==> config.mk <==
export PLATFORM = asap7
export DESIGN_NAME = spi_mstr16
export DESIGN_NICKNAME = d
export VERILOG_FILES = /design/src/rtl/spi_mstr16.sv
export SDC_FILE = /design/constraint.sdc
export NUM_CORES = 1
export LEC_CHECK = 0
export BUFFER_PORTS_ARGS = -buffer_cell BUFx2_ASAP7_75t_R
export CAP_MARGIN = 20
export CORE_MARGIN = 1.2
export CORE_UTILIZATION = 55
export CORNER = TC
export CTS_CLUSTER_SIZE = 28
export DETAILED_ROUTE_END_ITERATION = 7
export GPL_TIMING_DRIVEN = 0
export PLACE_DENSITY = 0.81
export SYNTH_ARGS = -nofsm -noshare
export SYNTH_HDL_FRONTEND = slang
export SYNTH_SLANG_ARGS = --single-unit
==> constraint.sdc <==
# times in ps, capacitances in fF
create_clock -name clk -period 350 [get_ports clk]
set_input_delay 87.5 -clock clk [delete_from_list [all_inputs] [get_ports clk]]
set_output_delay 87.5 -clock clk [all_outputs]
set_load 5 [all_outputs]
==> src/rtl/spi_mstr16.sv <==
// spi_mstr16: 16-bit SPI master, SCLK idles high, MOSI changes on fall, MISO sampled on rise.
// Optional SPI_MSTR_WRT_QUEUE_EN adds a 1-deep pending command launched after completion.
module spi_mstr16 #(
    parameter int SCLK_DIV = 32
) (
    input  logic        clk,
    input  logic        rst,
    input  logic        wrt,
    input  logic [15:0] cmd,
    output logic        done,
    output logic [15:0] rd_data,
    output logic        SS_n,
    output logic        SCLK,
    output logic        MOSI,
    input  logic        MISO
);

    localparam int CW = $clog2(SCLK_DIV);
    localparam logic [CW-1:0] LOAD_CNT = CW'(3 * SCLK_DIV / 4 - 1);
    localparam logic [CW-1:0] RISE_CNT = CW'(SCLK_DIV / 2 - 1);
    localparam logic [CW-1:0] FALL_CNT = CW'(SCLK_DIV - 1);

    typedef enum logic [1:0] {
        IDLE,
        FRONT,
        SHIFT,
        BACK
    } state_t;

    state_t        state_q;
    state_t        state_d;
    logic [CW-1:0] div_cnt_q;
    logic [3:0]    bit_cnt_q;
    logic [15:0]   shift_q;
    logic          smpl_q;
    logic          done_q;
    logic          ss_n_q;
    logic [15:0]   rd_data_q;

    logic          rise_pt;
    logic          fall_pt;
    logic          start;
    logic          load;
    logic          smpl_en;
    logic          shft_en;
    logic          finish;
    logic [15:0]   launch_cmd;

    assign rise_pt = (div_cnt_q == RISE_CNT);
    assign fall_pt = (div_cnt_q == FALL_CNT);

`ifdef SPI_MSTR_WRT_QUEUE_EN
    logic          pend_vld_q;
    logic [15:0]   pend_q;

    assign start      = wrt || pend_vld_q;
    assign launch_cmd = pend_vld_q ? pend_q : cmd;

    // A wrt landing on the launch edge of a pending word becomes the new pending word
    always_ff @(posedge clk or posedge rst) begin
        if (rst) begin
            pend_vld_q <= 1'b0;
            pend_q     <= '0;
        end else if (load && pend_vld_q) begin
            pend_vld_q <= wrt;
            if (wrt) pend_q <= cmd;
        end else if (wrt && state_q != IDLE) begin
            pend_vld_q <= 1'b1;
            pend_q     <= cmd;
        end
    end
`else
    assign start      = wrt;
    assign launch_cmd = cmd;
`endif

    always_ff @(posedge clk or posedge rst) begin
        if (rst) state_q <= IDLE;
        else     state_q <= state_d;
    end

    always_comb begin
        state_d = state_q;
        unique case (state_q)
            IDLE:  if (start) state_d = FRONT;
            FRONT: if (fall_pt) state_d = SHIFT;
            SHIFT: if (rise_pt && bit_cnt_q == 4'd15) state_d = BACK;
            BACK:  if (fall_pt) state_d = IDLE;
            default: state_d = IDLE;
        endcase
    end

    always_comb begin
        load    = 1'b0;
        smpl_en = 1'b0;
        shft_en = 1'b0;
        finish  = 1'b0;
        unique case (state_q)
            IDLE:  load = start;
            FRONT: ;
            SHIFT: begin
                smpl_en = rise_pt;
                shft_en = fall_pt;
            end
            BACK: begin
                shft_en = fall_pt;
                finish  = fall_pt;
            end
            default: ;
        endcase
    end

    always_ff @(posedge clk or posedge rst) begin
        if (rst) begin
            div_cnt_q <= '0;
            bit_cnt_q <= '0;
            shift_q   <= '0;
            smpl_q    <= 1'b0;
            done_q    <= 1'b0;
            ss_n_q    <= 1'b1;
            rd_data_q <= '0;
        end else begin
            if (load) begin
                shift_q   <= launch_cmd;
                div_cnt_q <= LOAD_CNT;
                bit_cnt_q <= '0;
                done_q    <= 1'b0;
                ss_n_q    <= 1'b0;
            end else if (state_q != IDLE) begin
                div_cnt_q <= div_cnt_q + CW'(1);
            end
            if (smpl_en) begin
                smpl_q    <= MISO;
                bit_cnt_q <= bit_cnt_q + 4'd1;
            end
            if (shft_en) shift_q <= {shift_q[14:0], smpl_q};
            if (finish) begin
                rd_data_q <= {shift_q[14:0], smpl_q};
                ss_n_q    <= 1'b1;
                done_q    <= 1'b1;
            end
        end
    end

    // The completing fall point also returns to IDLE, so SCLK never drops there
    assign SCLK    = (state_q == IDLE) ? 1'b1 : div_cnt_q[CW-1];
    assign MOSI    = shift_q[15];
    assign SS_n    = ss_n_q;
    assign done    = done_q;
    assign rd_data = rd_data_q;

endmodule
==> asap7_excerpts/config.mk <==
# Excerpt of asap7/config.mk
# A value set with ?= is a default, which the design's own settings replace.
export DONT_USE_CELLS          = *x1p*_ASAP7* *xp*_ASAP7*
export DONT_USE_CELLS          += SDF* ICG*
export PLACE_DENSITY ?= 0.60
export MIN_ROUTING_LAYER       ?= M2
export MIN_CLK_ROUTING_LAYER   ?= M4
export MAX_ROUTING_LAYER       ?= M7
==> asap7_excerpts/tech.lef <==
# Excerpt of asap7/lef/asap7_tech_1x_201209.lef
LAYER M2
  TYPE ROUTING ;
  DIRECTION HORIZONTAL ;
  WIDTH 0.018 ;
  PITCH 0.045 0.036 ;
END M2
LAYER M3
  TYPE ROUTING ;
  DIRECTION VERTICAL ;
  PITCH 0.036 ;
  WIDTH 0.018 ;
END M3
LAYER M4
  TYPE ROUTING ;
  DIRECTION HORIZONTAL ;
  PITCH 0.048 ;
  WIDTH 0.024 ;
END M4
LAYER M5
  TYPE ROUTING ;
  DIRECTION VERTICAL ;
  PITCH 0.048 ;
  WIDTH 0.024 ;
END M5
LAYER M6
  TYPE ROUTING ;
  DIRECTION HORIZONTAL ;
  PITCH 0.064 ;
  WIDTH 0.032 ;
END M6
LAYER M7
  TYPE ROUTING ;
  DIRECTION VERTICAL ;
  PITCH 0.064 ;
  WIDTH 0.032 ;
  TYPE ROUTING ;
  DIRECTION VERTICAL ;
END M7
# Excerpt of asap7/lef/asap7sc7p5t_28_R_1x_220121a.lef
SITE asap7sc7p5t
  CLASS CORE ;
  SIZE 0.054 BY 0.270 ;
END asap7sc7p5t
==> asap7_excerpts/setRC.tcl <==
# Excerpt of asap7/setRC.tcl
# Resistance in kohm and capacitance in fF, per um of wire. Final timing uses extracted values instead.
set_layer_rc -layer M2 -resistance 4.62311E-02 -capacitance 1.84542E-01
set_layer_rc -layer M3 -resistance 3.63251E-02 -capacitance 1.53955E-01
set_layer_rc -layer M4 -resistance 2.03083E-02 -capacitance 1.89434E-01
set_layer_rc -layer M5 -resistance 1.93005E-02 -capacitance 1.71593E-01
set_layer_rc -layer M6 -resistance 1.18619E-02 -capacitance 1.76146E-01
set_layer_rc -layer M7 -resistance 1.25311E-02 -capacitance 1.47030E-01
set_wire_rc -signal -resistance 3.23151E-02 -capacitance 1.73323E-01
set_wire_rc -clock -resistance 5.13971E-02 -capacitance 1.44549E-01
==> asap7_excerpts/cells.lib <==
/* Parts of the Liberty data used for synthesis and timing (excerpt, values as in the source).
   Cells: for some kinds of gate, the type with the most instances after synthesis of the first run.
   Some cells of the worst setup path after synthesis of the first run are included. Some of that
   path's arcs have their delay table, with only the index points near the path's slews and loads.
   Where several tables fit an arc's edges, the slowest sets its delay; tables that set no delay on
   this path are left out. Further tables are examples, with their first few index points only. All
   files have the units and conditions of the first. Other cells, attributes and tables are omitted.
   */
/* asap7/lib/NLDM/asap7sc7p5t_AO_RVT_TT_nldm_211120.lib.gz */
library (asap7sc7p5t_AO_RVT_TT_nldm_211120) {
  delay_model : table_lookup;
  capacitive_load_unit (1,ff);
  leakage_power_unit : "1pW";
  time_unit : "1ps";
  voltage_unit : "1V";
  input_threshold_pct_fall : 50;
  input_threshold_pct_rise : 50;
  nom_temperature : 25;
  nom_voltage : 0.7;
  output_threshold_pct_fall : 50;
  output_threshold_pct_rise : 50;
  slew_lower_threshold_pct_fall : 10;
  slew_lower_threshold_pct_rise : 10;
  slew_upper_threshold_pct_fall : 90;
  slew_upper_threshold_pct_rise : 90;
  operating_conditions (PVT_0P7V_25C) {
    process : 1;
    temperature : 25;
    voltage : 0.7;
  }
  lu_table_template (delay_template_7x7_x1) {
    variable_1 : input_net_transition;
    variable_2 : total_output_net_capacitance;
  }
  power_lut_template (power_template_7x7_x1) {
    variable_1 : input_transition_time;
    variable_2 : total_output_net_capacitance;
  }
  cell (AOI21x1_ASAP7_75t_R) {
    area : 0.11664;
    leakage_power () {
      value : 126.959;
    }
    pin (Y) {
      direction : output;
      function : "(!A1 * !B) + (!A2 * !B)";
      max_capacitance : 23.04;
      timing () {
        related_pin : "B";
        timing_sense : negative_unate;
        timing_type : combinational;
        when : "(A1 * !A2)";
        cell_rise (delay_template_7x7_x1) {
          index_1 ("10, 20");
          index_2 ("0.36, 0.72");
          values ( \
            "10.3047, 11.7541", \
            "13.0771, 14.8806" \
          );
        }
      }
      internal_power () {
        related_pin : "B";
        when : "(!A1 * !A2)";
        rise_power (power_template_7x7_x1) {
          index_1 ("5, 10");
          index_2 ("0.36, 0.72");
          values ( \
            "0.253657, 0.257604", \
            "0.247912, 0.252821" \
          );
        }
      }
    }
    pin (A1) {
      direction : input;
      capacitance : 1.11252;
    }
    pin (A2) {
      direction : input;
      capacitance : 0.963289;
    }
    pin (B) {
      direction : input;
      capacitance : 1.13437;
    }
  }
}
/* asap7/lib/NLDM/asap7sc7p5t_INVBUF_RVT_TT_nldm_220122.lib.gz */
library (asap7sc7p5t_INVBUF_RVT_TT_nldm_211120) {
  lu_table_template (delay_template_7x7_x1) {
    variable_1 : input_net_transition;
    variable_2 : total_output_net_capacitance;
  }
  cell (BUFx6f_ASAP7_75t_R) {
    area : 0.1458;
    pin (Y) {
      direction : output;
      function : "A";
      max_capacitance : 184.32;
      timing () {
        related_pin : "A";
        timing_sense : positive_unate;
        timing_type : combinational;
        cell_fall (delay_template_7x7_x1) {
          index_1 ("20, 40");
          index_2 ("2.88, 5.76");
          values ( \
            "21.2604, 23.4789", \
            "27.2737, 29.6023" \
          );
        }
      }
    }
    pin (A) {
      direction : input;
      capacitance : 1.20287;
    }
  }
  cell (INVx1_ASAP7_75t_R) {
    area : 0.04374;
    leakage_power () {
      value : 51.1588;
    }
    pin (Y) {
      direction : output;
      function : "!A";
      max_capacitance : 46.08;
    }
    pin (A) {
      direction : input;
      capacitance : 0.619928;
    }
  }
}
/* asap7/lib/NLDM/asap7sc7p5t_OA_RVT_TT_nldm_211120.lib.gz */
library (asap7sc7p5t_OA_RVT_TT_nldm_211120) {
  lu_table_template (delay_template_7x7_x1) {
    variable_1 : input_net_transition;
    variable_2 : total_output_net_capacitance;
  }
  cell (OA211x2_ASAP7_75t_R) {
    area : 0.11664;
    pin (Y) {
      direction : output;
      function : "(A1 * B * C) + (A2 * B * C)";
      max_capacitance : 92.16;
      timing () {
        related_pin : "B";
        timing_sense : positive_unate;
        timing_type : combinational;
        when : "(A1 * A2 * C)";
        cell_fall (delay_template_7x7_x1) {
          index_1 ("5, 10, 20");
          index_2 ("1.44, 2.88");
          values ( \
            "35.09, 39.0991", \
            "36.8354, 40.8781", \
            "40.1358, 44.159" \
          );
        }
      }
    }
    pin (A1) {
      direction : input;
      capacitance : 0.488092;
    }
    pin (A2) {
      direction : input;
      capacitance : 0.516908;
    }
    pin (B) {
      direction : input;
      capacitance : 0.393812;
    }
    pin (C) {
      direction : input;
      capacitance : 0.404454;
    }
  }
}
/* asap7/lib/NLDM/asap7sc7p5t_SEQ_RVT_TT_nldm_220123.lib */
library (asap7sc7p5t_SEQ_RVT_TT_nldm_220123) {
  lu_table_template (delay_template_7x7) {
    variable_1 : input_net_transition;
    variable_2 : total_output_net_capacitance;
  }
  power_lut_template (passive_power_template_7x1) {
    variable_1 : input_transition_time;
  }
  cell (DFFASRHQNx1_ASAP7_75t_R) {
    area : 0.37908;
    leakage_power () {
      value : 288.555;
    }
    pin (QN) {
      direction : output;
      function : "IQN";
      max_capacitance : 46.08;
      timing () {
        related_pin : "CLK";
        timing_sense : non_unate;
        timing_type : rising_edge;
        cell_fall (delay_template_7x7) {
          index_1 ("5, 10");
          index_2 ("0.72, 1.44, 2.88");
          values ( \
            "52.3163, 58.133, 67.2161", \
            "54.0278, 59.8579, 68.9454" \
          );
        }
      }
    }
    pin (CLK) {
      direction : input;
      capacitance : 0.462899;
      internal_power () {
        when : "(!D * !RESETN * !SETN * !QN)";
        rise_power (passive_power_template_7x1) {
          index_1 ("5, 10, 20");
          values ( \
            "0.267014, 0.264108, 0.259228" \
          );
        }
      }
    }
    pin (D) {
      direction : input;
      capacitance : 0.561679;
    }
    pin (RESETN) {
      direction : input;
      capacitance : 0.73979;
    }
    pin (SETN) {
      direction : input;
      capacitance : 1.07945;
    }
    ff (IQN,IQNN) {
      clear : "!SETN";
      clocked_on : "CLK";
      next_state : "!D";
      preset : "!RESETN";
    }
  }
}
/* asap7/lib/NLDM/asap7sc7p5t_SIMPLE_RVT_TT_nldm_211120.lib.gz */
library (asap7sc7p5t_SIMPLE_RVT_TT_nldm_211120) {
  lu_table_template (delay_template_7x7_x1) {
    variable_1 : input_net_transition;
    variable_2 : total_output_net_capacitance;
  }
  cell (NAND2x1_ASAP7_75t_R) {
    area : 0.08748;
    leakage_power () {
      value : 91.2355;
    }
    pin (Y) {
      direction : output;
      function : "(!A) + (!B)";
      max_capacitance : 46.08;
    }
    pin (A) {
      direction : input;
      capacitance : 0.990183;
    }
    pin (B) {
      direction : input;
      capacitance : 0.990331;
    }
  }
  cell (OR3x2_ASAP7_75t_R) {
    area : 0.10206;
    pin (Y) {
      direction : output;
      function : "(A) + (B) + (C)";
      max_capacitance : 92.16;
      timing () {
        related_pin : "C";
        timing_sense : positive_unate;
        timing_type : combinational;
        cell_fall (delay_template_7x7_x1) {
          index_1 ("20, 40");
          index_2 ("2.88, 5.76");
          values ( \
            "42.3487, 48.9779", \
            "46.2295, 52.843" \
          );
        }
      }
    }
    pin (A) {
      direction : input;
      capacitance : 0.59146;
    }
    pin (B) {
      direction : input;
      capacitance : 0.551112;
    }
    pin (C) {
      direction : input;
      capacitance : 0.58047;
    }
  }
  cell (OR4x2_ASAP7_75t_R) {
    area : 0.11664;
    pin (Y) {
      direction : output;
      function : "(A) + (B) + (C) + (D)";
      max_capacitance : 92.16;
      timing () {
        related_pin : "A";
        timing_sense : positive_unate;
        timing_type : combinational;
        cell_fall (delay_template_7x7_x1) {
          index_1 ("10, 20, 40, 80");
          index_2 ("2.88, 5.76, 11.52");
          values ( \
            "46.1792, 53.568, 65.5786", \
            "48.3726, 55.7825, 67.7893", \
            "53.9506, 61.3299, 73.3455", \
            "64.7534, 72.1486, 84.2366" \
          );
        }
      }
    }
    pin (A) {
      direction : input;
      capacitance : 0.594252;
    }
    pin (B) {
      direction : input;
      capacitance : 0.551577;
    }
    pin (C) {
      direction : input;
      capacitance : 0.548324;
    }
    pin (D) {
      direction : input;
      capacitance : 0.565738;
    }
  }
}
# --- Yosys cells after proc, flatten, opt, wreduce, memory -nomap -nowiden ---
# Cells that the tools add are included.
totals:
  reg_bits: 46
  inputBits: 20
  output_inout_bits: 20
op_classes:
  n_addsub: 2
  eq_ne: 10
  muxes: 18
  reduce_logical: 9
op_table:
  columns: ["cell", "n"]
  rows:
  - ["$mux W16", 2]
  - ["$mux W5", 2]
  - ["$reduce_bool A2 Y1", 5]
  - ["$mux W2", 4]
  - ["$mux W4", 2]
  - ["$ne A2 B2 Y1 const B", 4]
  - ["$pmux W2 S4", 1]
  - ["$mux W1", 7]
  - ["$add A5 B1 Y5 const B", 1]
  - ["$eq A5 B4 Y1 const B", 1]
  - ["$eq A5 B5 Y1 const B", 1]
  - ["$add A4 B1 Y4 const B", 1]
  - ["$eq A2 B2 Y1 const B", 2]
  - ["$eq A4 B4 Y1 const B", 1]
  - ["$reduce_and A4 Y1", 1]
  - ["$eq A2 B1 Y1 const B", 1]
  - ["$logic_not A2 Y1", 1]
  - ["$reduce_or A2 Y1", 1]
  - ["$logic_and A1 B1 Y1", 1]

# --- Depth between registers and ports, before layout ---
# Gate-level depths: netlist of the first run.
logic_depth:
  ltp_word: 4
  mapped_depth: 7

# --- Least setup slack after synthesis of the first run ---
# No wires, ideal clock.
synth_timing:
  path_kind: "register to register"
  startpoint: "reg div_cnt_q[1]"
  endpoint: "reg shift_q[0]"
  setup_ps: 25.3
  arrival_ps: 247.0
  setup_slack_ps: 77.7
  path_stages_with_launch: 6
  n_path_buf: 1
  synth_period_minus_slack_ps: 272.3
  path_cell_list: "DFFASRHQNx1 > OR4x2 > OR3x2 > BUFx6f > OA211x2 > AOI21x1"
synth_between:
  elab_chain_len: 3
  elab_cells_between_ends: 4
synth_lines:
  columns: ["element", "line_no", "text"]
  rows:
  - ["start: declaration", "32", "logic [CW-1:0] div_cnt_q;"]
  - ["start signal: assignment", "130", "div_cnt_q <= div_cnt_q + CW'(1);"]
  - ["$eq A5 B5 Y1 (*)", "50", "assign fall_pt = (div_cnt_q == FALL_CNT);"]
  - ["$mux W1 (*)", "98", "unique case (state_q)"]
  - ["$mux W16 / $reduce_bool A2 Y1 (equally long branches)", null, null]
  - ["end signal: assignment", "124", "shift_q <= launch_cmd;"]
  - ["end signal: assignment", "136", "if (shft_en) shift_q <= {shift_q[14:0], smpl_q};"]
  - ["end: declaration", "34", "logic [15:0] shift_q;"]
# Every way passes the cells marked *; elsewhere a longest branch is shown, timed or not.
# A chain may end at the register's enable or synchronous reset.

# --- Worst setup path after layout of the first run ---
layout_timing:
  startpoint: "reg state_q[0]"
  endpoint: "out SCLK"
layout_between:
  elab_chain_len: 2
layout_lines:
  columns: ["element", "line_no", "text"]
  rows:
  - ["start: declaration", "30", "state_t state_q;"]
  - ["start signal: assignment", "79", "else state_q <= state_d;"]
  - ["$logic_not A2 Y1", "146", "assign SCLK = (state_q == IDLE) ? 1'b1 : div_cnt_q[CW-1];"]
  - ["$mux W1", "146", null]
  - ["end: declaration", "13", "output logic SCLK,"]
# Every way passes these cells.

# --- Use of the excerpt's cells after synthesis of the first run ---
synth_cells_by_type:
  columns: ["cell", "n", "area_um2"]
  rows:
  - ["DFFASRHQNx1", 46, 17.438]
  - ["AOI21x1", 33, 3.849]
  - ["INVx1", 32, 1.400]
  - ["NAND2x1", 24, 2.100]
  - ["OA211x2", 17, 1.983]
  - ["BUFx6f", 6, 0.875]
  - ["OR4x2", 2, 0.233]
  - ["OR3x2", 1, 0.102]
  - ["types not in the excerpt (16)", 57, 5.322]
  - ["total", 218, 33.301]

# --- Cell delays on the worst setup path before layout of the first run ---
# No wires, ideal clock.
synth_launch:
  path_kind: "register to register"
  launch_clk_at_ps: 0.0
synth_arcs:
  columns: ["cell", "arc", "edge_in_out", "input_slew_ps", "fanout", "load_fF", "arc_delay_ps", "out_arrival_ps"]
  rows:
  - ["DFFASRHQNx1", "CLK to QN", "rise to fall", 0.0, 4, 2.77, 64.8, 64.8]
  - ["OR4x2", "A to Y", "fall to fall", 37.4, 8, 5.03, 58.7, 123.6]
  - ["OR3x2", "C to Y", "fall to fall", 30.1, 8, 5.57, 50.5, 174.1]
  - ["BUFx6f", "A to Y", "fall to fall", 28.6, 10, 3.88, 24.6, 198.7]
  - ["OA211x2", "B to Y", "fall to fall", 9.7, 1, 1.13, 35.9, 234.6]
  - ["AOI21x1", "B to Y", "fall to rise", 14.5, 1, 0.56, 12.5, 247.0]
synth_capture:
  arrival_ps: 247.0
  required_ps: 324.7
  setup_slack_ps: 77.7

==> flow_summary.json, run 1 <==
{
  "status": "finished clean",
  "yosysWarnings": 1,
  "cts_setup_buffers": 0,
  "grt_pass1_vias": 2128,
  "relSlewSlack_pct": 75.7,
  "avgSynthCellArea_sq_um": 0.153,
  "final_core_util_pct": 69.5,
  "worst_ep_required_time_ps": 263,
  "portBuffers": 39,
  "dr.pass1.iters": 3,
  "timing.final.crit_share_pct": 87.8,
  "grt_max_degree": 32,
  "multiInputGateArea_sq_um": 13.1,
  "initial_core_util_pct": 57.0,
  "grt_use_m3_pct": 13.8,
  "power_density_nw_per_um2": 4530,
  "path_clk_slew_ps": 39,
  "fmax_mhz": 3250,
  "clk_latency_ps": 54,
  "numCtsBuffers": 5,
  "synth_area_leader_cell": "DFFASRHQNx1",
  "area_growth_pct": 21.9,
  "m2_usage_pct": 15.0,
  "globalRouteOverflowTotal": 0,
  "netlist_top_cells_count": "DFFASRHQNx1 (46), AOI21x1 (33), INVx1 (32)",
  "cts_resized": 0,
  "drv_slew": 0,
  "crit_arrival_ps": 220,
  "dieWidth_microns": 10.2,
  "final.setup.tns_ps": 0,
  "whs_ps": 41.7,
  "vias": 2196,
  "top_usage_layer": "M2",
  "ant_nets": 0,
  "die_h_microns": 10.2,
  "tightest_slew_ps": 77.6,
  "tritoncts": "done",
  "dp_hpwl_microns": 423,
  "hold_path.class": "primary input to async pin",
  "drc": 0,
  "drive_gt1_share_pct": 33.5,
  "seq_area_frac_synth_pct": 52.4,
  "setup_viol": 0,
  "fin_crit_ps": 307,
  "postCtsHoldBufs": 0,
  "drt_wl_total_microns": 543,
  "hold_viol_final": 0,
  "leakagePower_uw": 0.0346,
  "num_antenna_cells": 0,
  "wire_per_inst_microns": 1.48,
  "peakVddDrop_mv": 1.41,
  "root_buffer": "BUFx2",
  "seq_area_sq_um": 17.4,
  "fp.dieArea_sq_um": 104,
  "ys_ff_latch": 46,
  "htree_num_levels": 2,
  "yosys_most_used_dff": "DFFASRHQNx1",
  "end_kind": "primary output",
  "drt_iter0_markers": 56,
  "gp_congestion": 0.527,
  "viasPerCell": 6.00,
  "ios": 40,
  "grt.total_usage_pct": 6.89,
  "maxCapViolCount": 0,
  "cp-start-kind": "flop",
  "yosys-top-cells-area": "DFFASRHQNx1 (52%), AOI21x1 (12%), NAND2x1 (6.3%)",
  "fillers": 297,
  "synth_top_cell_area_share_pct": 52.4,
  "finClkSkew_ps": 5.32,
  "m4_usage_pct": 2.32,
  "cts_buffer_depth": 2,
  "coreArea_sq_um": 58.4,
  "async_reset_ff_share_pct": 100,
  "cts_sinks": 46,
  "grt_pass1_wl_microns": 919,
  "nets": 330,
  "num_rows": 28,
  "synthCells": 218,
  "rsz0062_at_grt": "false",
  "cp_max_fo": 10,
  "yosysMostFrequentCell": "DFFASRHQNx1",
  "netlist_area_sq_um": 33.3,
  "crit_type": "flop to primary output",
  "yosysUniqueCellTypes": 24
}
-- report_power, final --
group	internal, uW	switching [uW]	total [uW]	leakage, uW
Combinational	4.07	8.35	12.5	0.0262
Sequential	106	0.246	107	0.00794
Clock	20.2	44.7	65.0	0.000477
-- path summary, 6_finish.rpt --
| kind | from | endpoint | slack [ps] | cells after the start |
|---|---|---|---|---|
| max in group asynchronous | rst | rd_data[7]$_DFFE_PP0P_ | 235 | 3 |
| worst min register to register | shift_q[7]$_DFFE_PP0P_ | rd_data[8]$_DFFE_PP0P_ | 55 | 1 |
| worst max-delay path | state_q[0]$_DFFE_PP0P_ | SCLK | 43 | 4 |
| worst min-delay path | rst | shift_q[13]$_DFFE_PP0P_ | 42 | 2 |
| worst max register to register | div_cnt_q[1]$_DFFE_PP0P_ | rd_data[0]$_DFFE_PP0P_ | 58 | 5 |
| min in group clk | MISO | smpl_q$_DFFE_PP0P_ | 50 | 2 |
-- cell type report --
class	instances	area share, %
Tie cell	46	4.96
Sequential cell	46	43.0
Timing Repair Buffer	40	7.79
Clock buffer	7	1.26
Buffer	11	3.23
Multi-Input combinational cell	128	32.3
Tap cell	56	4.02
Inverter	32	3.48
-- kinds of logic (layout without fill, tap and decap cells) --
kind of cell    count (synthesis)  in the layout  share of synthesized area, %
flops                          46             46                          52.4
other cells                     1             46                         0.131
buf+inv                        43             90                          8.14
xor+xnor                        1              1                         0.482
compound gates                 62             62                          21.0
simple gates                   65             65                          17.9
-- sequential cells by signal (all words and copies together), names as in the netlist --
signal	flops
state_q	2
done	1
shift_q	16
div_cnt_q	5
bit_cnt_q	4
smpl_q	1
rd_data	16
SS_n	1
-- placed cells by master, fill, tap and decap left out, drive strengths merged --
cell,instances
BUF,58
DFFASRHQN,46
TIEHI,46
AOI21,33
INV,32
NAND2,24
AND2,20
OA211,17
AO21,7
OR3,6
NOR2,5
OR4,5
AND3,4
OA21,3
AO32,2
XNOR2,1
AND4,1
-- layer usage --
| layer | up-vias | part of all wire, % | routed length (microns) |
|---|---|---|---|
| M4 | 34 | 8.7 | 47 |
| M3 | 123 | 51 | 279 |
| M7 | - | 0 | 0 |
| M1 | 851 | - | - |
| M2 | 1188 | 34 | 184 |
| M5 | 0 | 5.5 | 30 |
| M6 | 0 | 0 | 0 |
-- critical path, cell delays in order, from the launching register on --
cell and delay [ps]:
DFFASRHQNx1 61, BUFx2 36, NAND2x1 28, NAND2x1 12, BUFx2 28
-- stage by stage --
stage / worst slack, ps / cell area (sq um) / total power, uW / instances
after floorplan: 77.7 / 35.3 / 117 / 263
after global placement: 27.0 / 39.7 / 122 / 358
after detailed placement: 62.2 / 40.1 / 123 / 359
after CTS: 41.3 / 40.6 / 185 / 366
after global routing: 32.1 / 40.6 / 190 / 366
final: 42.7 / 40.6 / 184 / 366
(Power assumes the default switching activity.)
==> run 2: changes to the inputs <==
--- a/config.mk
+++ b/config.mk
@@ -12,8 +12,8 @@
 export CORNER = TC
 export CTS_CLUSTER_SIZE = 28
 export DETAILED_ROUTE_END_ITERATION = 7
-export GPL_TIMING_DRIVEN = 0
 export PLACE_DENSITY = 0.81
+export SKIP_CTS_REPAIR_TIMING = 1
 export SYNTH_ARGS = -nofsm -noshare
 export SYNTH_HDL_FRONTEND = slang
 export SYNTH_SLANG_ARGS = --single-unit
==> run 2 against run 1 <==
  * Power increased by 5.2%
  * Sequential share of layout area increased by 1.2 points
  * Clock skew increased by 1.4 ps
  * Global-route usage decreased by 0.079 points
  * Combinational power decreased by 6%
  * Final area decreased by 2.7%
  * First-iteration DRC count decreased by 30%
  * Die area unchanged
  * Register-to-register slack got worse by 10 ps
  * Clock power increased by 16%
  * Worst hold slack improved by 3.2 ps
  * Utilization decreased by 1.8 points
  * Critical endpoint unchanged
==> flow_summary.json, run 2 (synthesized netlist as in run 1, its figures left out) <==
{
  "initial_core_util_pct": 57.0,
  "fin_crit_ps": 328,
  "root_buffer": "BUFx2",
  "cp_max_fo": 10,
  "cp-start-kind": "flop",
  "p_sw_share_pct": 29.6,
  "fp.dieArea_sq_um": 104,
  "drive_gt1_share_pct": 31.8,
  "status": "finished clean",
  "coreArea_sq_um": 58.4,
  "fillers": 327,
  "grt_pass1_vias": 2126,
  "grt_max_degree": 34,
  "end_kind": "primary output",
  "grt_pass1_wl_microns": 901,
  "crit_type": "flop to primary output",
  "finClkSkew_ps": 6.68,
  "worst_ep_required_time_ps": 263,
  "mostFrequentLayoutCells": "DFFASRHQNx1 (46), TIEHIx1 (46), BUFx2 (44), AOI21x1 (33), INVx1 (31)",
  "num_antenna_cells": 0,
  "ant_nets": 0,
  "r2r-start": "div_cnt_q[1]$_DFFE_PP0P_",
  "ios": 40,
  "hold_viol_final": 0,
  "dp_hpwl_microns": 397,
  "area_growth_pct": 18.7,
  "globalRouteOverflowTotal": 0,
  "clockPowerShare_pct": 39.0,
  "num_rows": 28,
  "setup_viol": 0,
  "reg2reg_to": "rd_data[7]$_DFFE_PP0P_",
  "cts_buffer_depth": 2,
  "cpMostUsedCell": "NAND2x1",
  "vias": 2178,
  "multiInputGateArea_sq_um": 13.1,
  "power.switching_uw": 57.3,
  "rr_worst_depth": 5,
  "hold_path.class": "primary input to async pin",
  "pwr-share-comb_pct": 6.1,
  "drt_iter0_markers": 39,
  "relSlewSlack_pct": 69.6,
  "final_core_util_pct": 67.7,
  "drv_slew": 0,
  "numCtsBuffers": 5,
  "drt_wl_total_microns": 521,
  "crit_path_top_delay_cell": "DFFASRHQNx1",
  "peakVddDrop_mv": 1.33,
  "tightest_slew_ps": 97.4,
  "seq_area_sq_um": 17.4,
  "worst_path_largest_cell_delay_ps": 101,
  "power.internal_uw": 136,
  "nets": 321,
  "dr.pass1.iters": 3,
  "worstPathCellList": "NAND2x1 > NAND2x1 > BUFx2",
  "dieWidth_microns": 10.2,
  "die_h_microns": 10.2,
  "rrSetupSlack_ps": 48,
  "gp_congestion": 0.535,
  "p_seq_share_pct": 55.0,
  "whs_ps": 44.8,
  "fmax_mhz": 3050,
  "leakagePower_uw": 0.0318,
  "portBuffers": 39,
  "grt.total_usage_pct": 6.82,
  "maxCapViolCount": 0,
  "rsz0062_at_grt": "false",
  "viasPerCell": 6.08,
  "tritoncts": "done",
  "clk_latency_ps": 57,
  "htree_num_levels": 2,
  "power_density_nw_per_um2": 4900,
  "wire_per_inst_microns": 1.46,
  "numPlacedInstances": 350,
  "drc": 0,
  "fin_cells": 358,
  "crit_arrival_ps": 240,
  "cts_sinks": 46,
  "timing.final.crit_share_pct": 93.6,
  "path_clk_slew_ps": 41,
  "final.setup.tns_ps": 0
}
-- run 2: final cells by class --
cell class | count | area share (%)
repair buffers | 42 | 8.15
well taps | 56 | 4.13
clock buffers | 6 | 1.37
flip-flops and latches | 46 | 44.1
clock inverters | 2 | 0.369
tie cells | 46 | 5.09
multi-input cells | 128 | 33.2
inverters | 32 | 3.58
-- run 2: layer usage --
metal	wire length [microns]	GRT usage [%]	share of wire, %	vias up
M7	0	0	0	-
M6	0	0	0	0
M5	25	2.54	4.8	0
M4	55	2.28	11	31
M3	265	14.2	51	126
M2	174	14.2	33	1187
M1	-	-	-	834
-- run 2: power groups by stage --
stage / logic [uW] / registers, uW / clock network [uW]
floorplan: 6.23 / 111 / 0
global placement: 11.5 / 111 / 0
finish: 11.7 / 106 / 75.4
global route: 12.6 / 106 / 80.7
CTS: 11.5 / 106 / 76.1
detailed placement: 11.5 / 111 / 0
-- run 2: how the worst max path moves through the flow --
stage	start	endpoint	slack, ps	depth (start not counted)
2_1_floorplan	div_cnt_q[1]$_DFFE_PP0P_	shift_q[0]$_DFFE_PP0P_	78	5
3_3_place_gp	div_cnt_q[1]$_DFFE_PP0P_	rd_data[12]$_DFFE_PP0P_	59	5
3_5_place_dp	div_cnt_q[1]$_DFFE_PP0P_	rd_data[13]$_DFFE_PP0P_	55	5
4_1_cts	state_q[0]$_DFFE_PP0P_	SCLK	22	3
5_1_grt	state_q[0]$_DFFE_PP0P_	SCLK	12	3
6_report	state_q[0]$_DFFE_PP0P_	SCLK	22	3
-- run 2: stage by stage --
stage	total power (uW)	setup slack (ps)	area (sq um)
5_1_grt	200	12.1	39.5
6_report	194	22.3	39.5
3_5_place_dp	122	54.8	38.8
4_1_cts	194	22.1	39.5
2_1_floorplan	117	77.7	35.3
3_3_place_gp	122	58.6	38.8
-- run 2: worst max-delay path: cells and delay by family, from the launching register on --
family,cells,cell delay (ps)
DFF,1,101
and+or+nand+nor,2,54
buffers and inverters,1,29
==> run 3: changes to the inputs <==
--- a/config.mk
+++ b/config.mk
@@ -7,6 +7,7 @@
 export LEC_CHECK = 0
 export BUFFER_PORTS_ARGS = -buffer_cell BUFx2_ASAP7_75t_R
 export CAP_MARGIN = 20
+export CORE_ASPECT_RATIO = 0.9
 export CORE_MARGIN = 1.2
 export CORE_UTILIZATION = 55
 export CORNER = TC
==> run 3 against run 2 <==
  * Register-to-register slack hardly changed
  * Non-clock buffer count is 1 higher
  * First-iteration DRC count is 79% higher
  * Critical endpoint unchanged
  * Global-route usage is 0.43 points higher
  * Fmax is 0.66% lower
  * Worst hold slack worse by 4.0 ps
  * Worst setup slack worse by 2.2 ps
  * Routed wire length is 11% higher
  * Sequential power hardly changed
==> flow_summary.json, run 3 (synthesized netlist as in run 1, its figures left out) <==
{
  "status": "finished clean",
  "worstPathCellList": "NAND2x1 > NAND2x1 > BUFx2",
  "finClkSkew_ps": 6.40,
  "num_rows": 26,
  "cts_sinks": 46,
  "dr.pass1.iters": 3,
  "wire_per_inst_microns": 1.63,
  "p_seq_share_pct": 56.7,
  "leakagePower_uw": 0.0315,
  "grt_pass1_vias": 2115,
  "crit_type": "flop to primary output",
  "fillers": 311,
  "numCtsBuffers": 5,
  "coreArea_sq_um": 57.2,
  "peakVddDrop_mv": 1.23,
  "dieWidth_microns": 10.6,
  "rrSetupSlack_ps": 49,
  "cts_buffer_depth": 2,
  "vias": 2198,
  "worst_path_largest_cell_delay_ps": 101,
  "globalRouteOverflowTotal": 0,
  "power.internal_uw": 131,
  "critPathBufInv": 1,
  "viasPerCell": 6.19,
  "power_density_nw_per_um2": 4780,
  "root_buffer": "BUFx2",
  "cp_max_fo": 10,
  "rsz0062_at_grt": "false",
  "relSlewSlack_pct": 70.8,
  "area_growth_pct": 17.9,
  "nets": 322,
  "clk_latency_ps": 57,
  "mostFrequentLayoutCells": "DFFASRHQNx1 (46), TIEHIx1 (46), BUFx2 (46), AOI21x1 (33), INVx1 (31)",
  "hold_viol_final": 0,
  "dp_hpwl_microns": 435,
  "drt_wl_total_microns": 578,
  "cp-start-kind": "flop",
  "hold_path.class": "primary input to async pin",
  "grt.total_usage_pct": 7.24,
  "drive_gt1_share_pct": 32.0,
  "drc": 0,
  "power.switching_uw": 56.9,
  "path_clk_slew_ps": 41,
  "final_core_util_pct": 68.6,
  "fmax_mhz": 3030,
  "initial_core_util_pct": 58.2,
  "clockPowerShare_pct": 37.1,
  "gp_congestion": 0.505,
  "portBuffers": 39,
  "p_sw_share_pct": 30.3,
  "die_h_microns": 9.78,
  "grt_pass1_wl_microns": 972,
  "setup_viol": 0,
  "tightest_slew_ps": 93.5,
  "fin_crit_ps": 330,
  "timing.final.crit_share_pct": 94.3,
  "final.setup.tns_ps": 0,
  "worst_ep_required_time_ps": 263,
  "num_antenna_cells": 0,
  "ios": 40,
  "htree_num_levels": 2,
  "path_delay_family": "flip-flops",
  "maxCapViolCount": 0,
  "drv_slew": 0,
  "crit_path_top_delay_cell": "DFFASRHQNx1",
  "ant_nets": 0,
  "crit_arrival_ps": 242,
  "grt_max_degree": 27,
  "end_kind": "primary output",
  "fp.dieArea_sq_um": 104,
  "tritoncts": "done",
  "cpMostUsedCell": "NAND2x1",
  "drt_iter0_markers": 70,
  "pwr-share-comb_pct": 6.2
}
run 3: final timing paths:
check                                               from                      end  cells after the start
worst max-delay path              state_q[0]$_DFFE_PP0P_                     SCLK                      3
worst max register to register  div_cnt_q[1]$_DFFE_PP0P_   rd_data[4]$_DFFE_PP0P_                      5
worst min-delay path                                 rst   rd_data[3]$_DFFE_PP0P_                      2
max in group asynchronous                            rst  shift_q[14]$_DFFE_PP0P_                      3
min in group clk                                    MISO       smpl_q$_DFFE_PP0P_                      2
worst min register to register   shift_q[10]$_DFFE_PP0P_  rd_data[11]$_DFFE_PP0P_                      1
run 3: per-layer routing:
| layer | global-route usage [%] | vias up | routed length, microns |
|---|---|---|---|
| M1 | - | 836 | - |
| M2 | 16.4 | 1197 | 205 |
| M3 | 13.8 | 135 | 285 |
| M4 | 2.35 | 30 | 56 |
| M5 | 3.13 | 0 | 31 |
| M6 | 0 | 0 | 0 |
| M7 | 0 | - | 0 |
run 3: area by class of cell:
| class | count | area (sq um) | share of cell area [%] |
|---|---|---|---|
| Clock buffer | 7 | 0.510 | 1.30 |
| Clock inverter | 1 | 0.0729 | 0.186 |
| Inverter | 32 | 1.41 | 3.60 |
| Multi-Input combinational cell | 128 | 13.1 | 33.4 |
| Sequential cell | 46 | 17.4 | 44.4 |
| Tap cell | 52 | 1.52 | 3.86 |
| Tie cell | 46 | 2.01 | 5.12 |
| Timing Repair Buffer | 43 | 3.19 | 8.13 |
run 3: power groups by stage:
stage          registers [uW]  clock network, uW  logic [uW]
2_1_floorplan             111                  0        6.23
3_3_place_gp              111                  0        11.4
3_5_place_dp              111                  0        11.5
4_1_cts                   106               70.7        11.5
5_1_grt                   106               75.7        12.7
6_report                  106               69.6        11.7
run 3: metrics by stage:
stage | total power [uW] | instances | setup WS (ps) | instance area (sq um) | hold slack (ps)
after global placement | 122 | 347 | 55.2 | 38.7 | 63.4
after floorplan | 117 | 263 | 77.7 | 35.3 | 61.3
after detailed placement | 122 | 347 | 53.3 | 38.7 | 63.4
after global routing | 195 | 355 | 6.27 | 39.3 | 39.0
after CTS | 189 | 355 | 19.8 | 39.3 | 41.3
final | 188 | 355 | 20.1 | 39.3 | 40.8
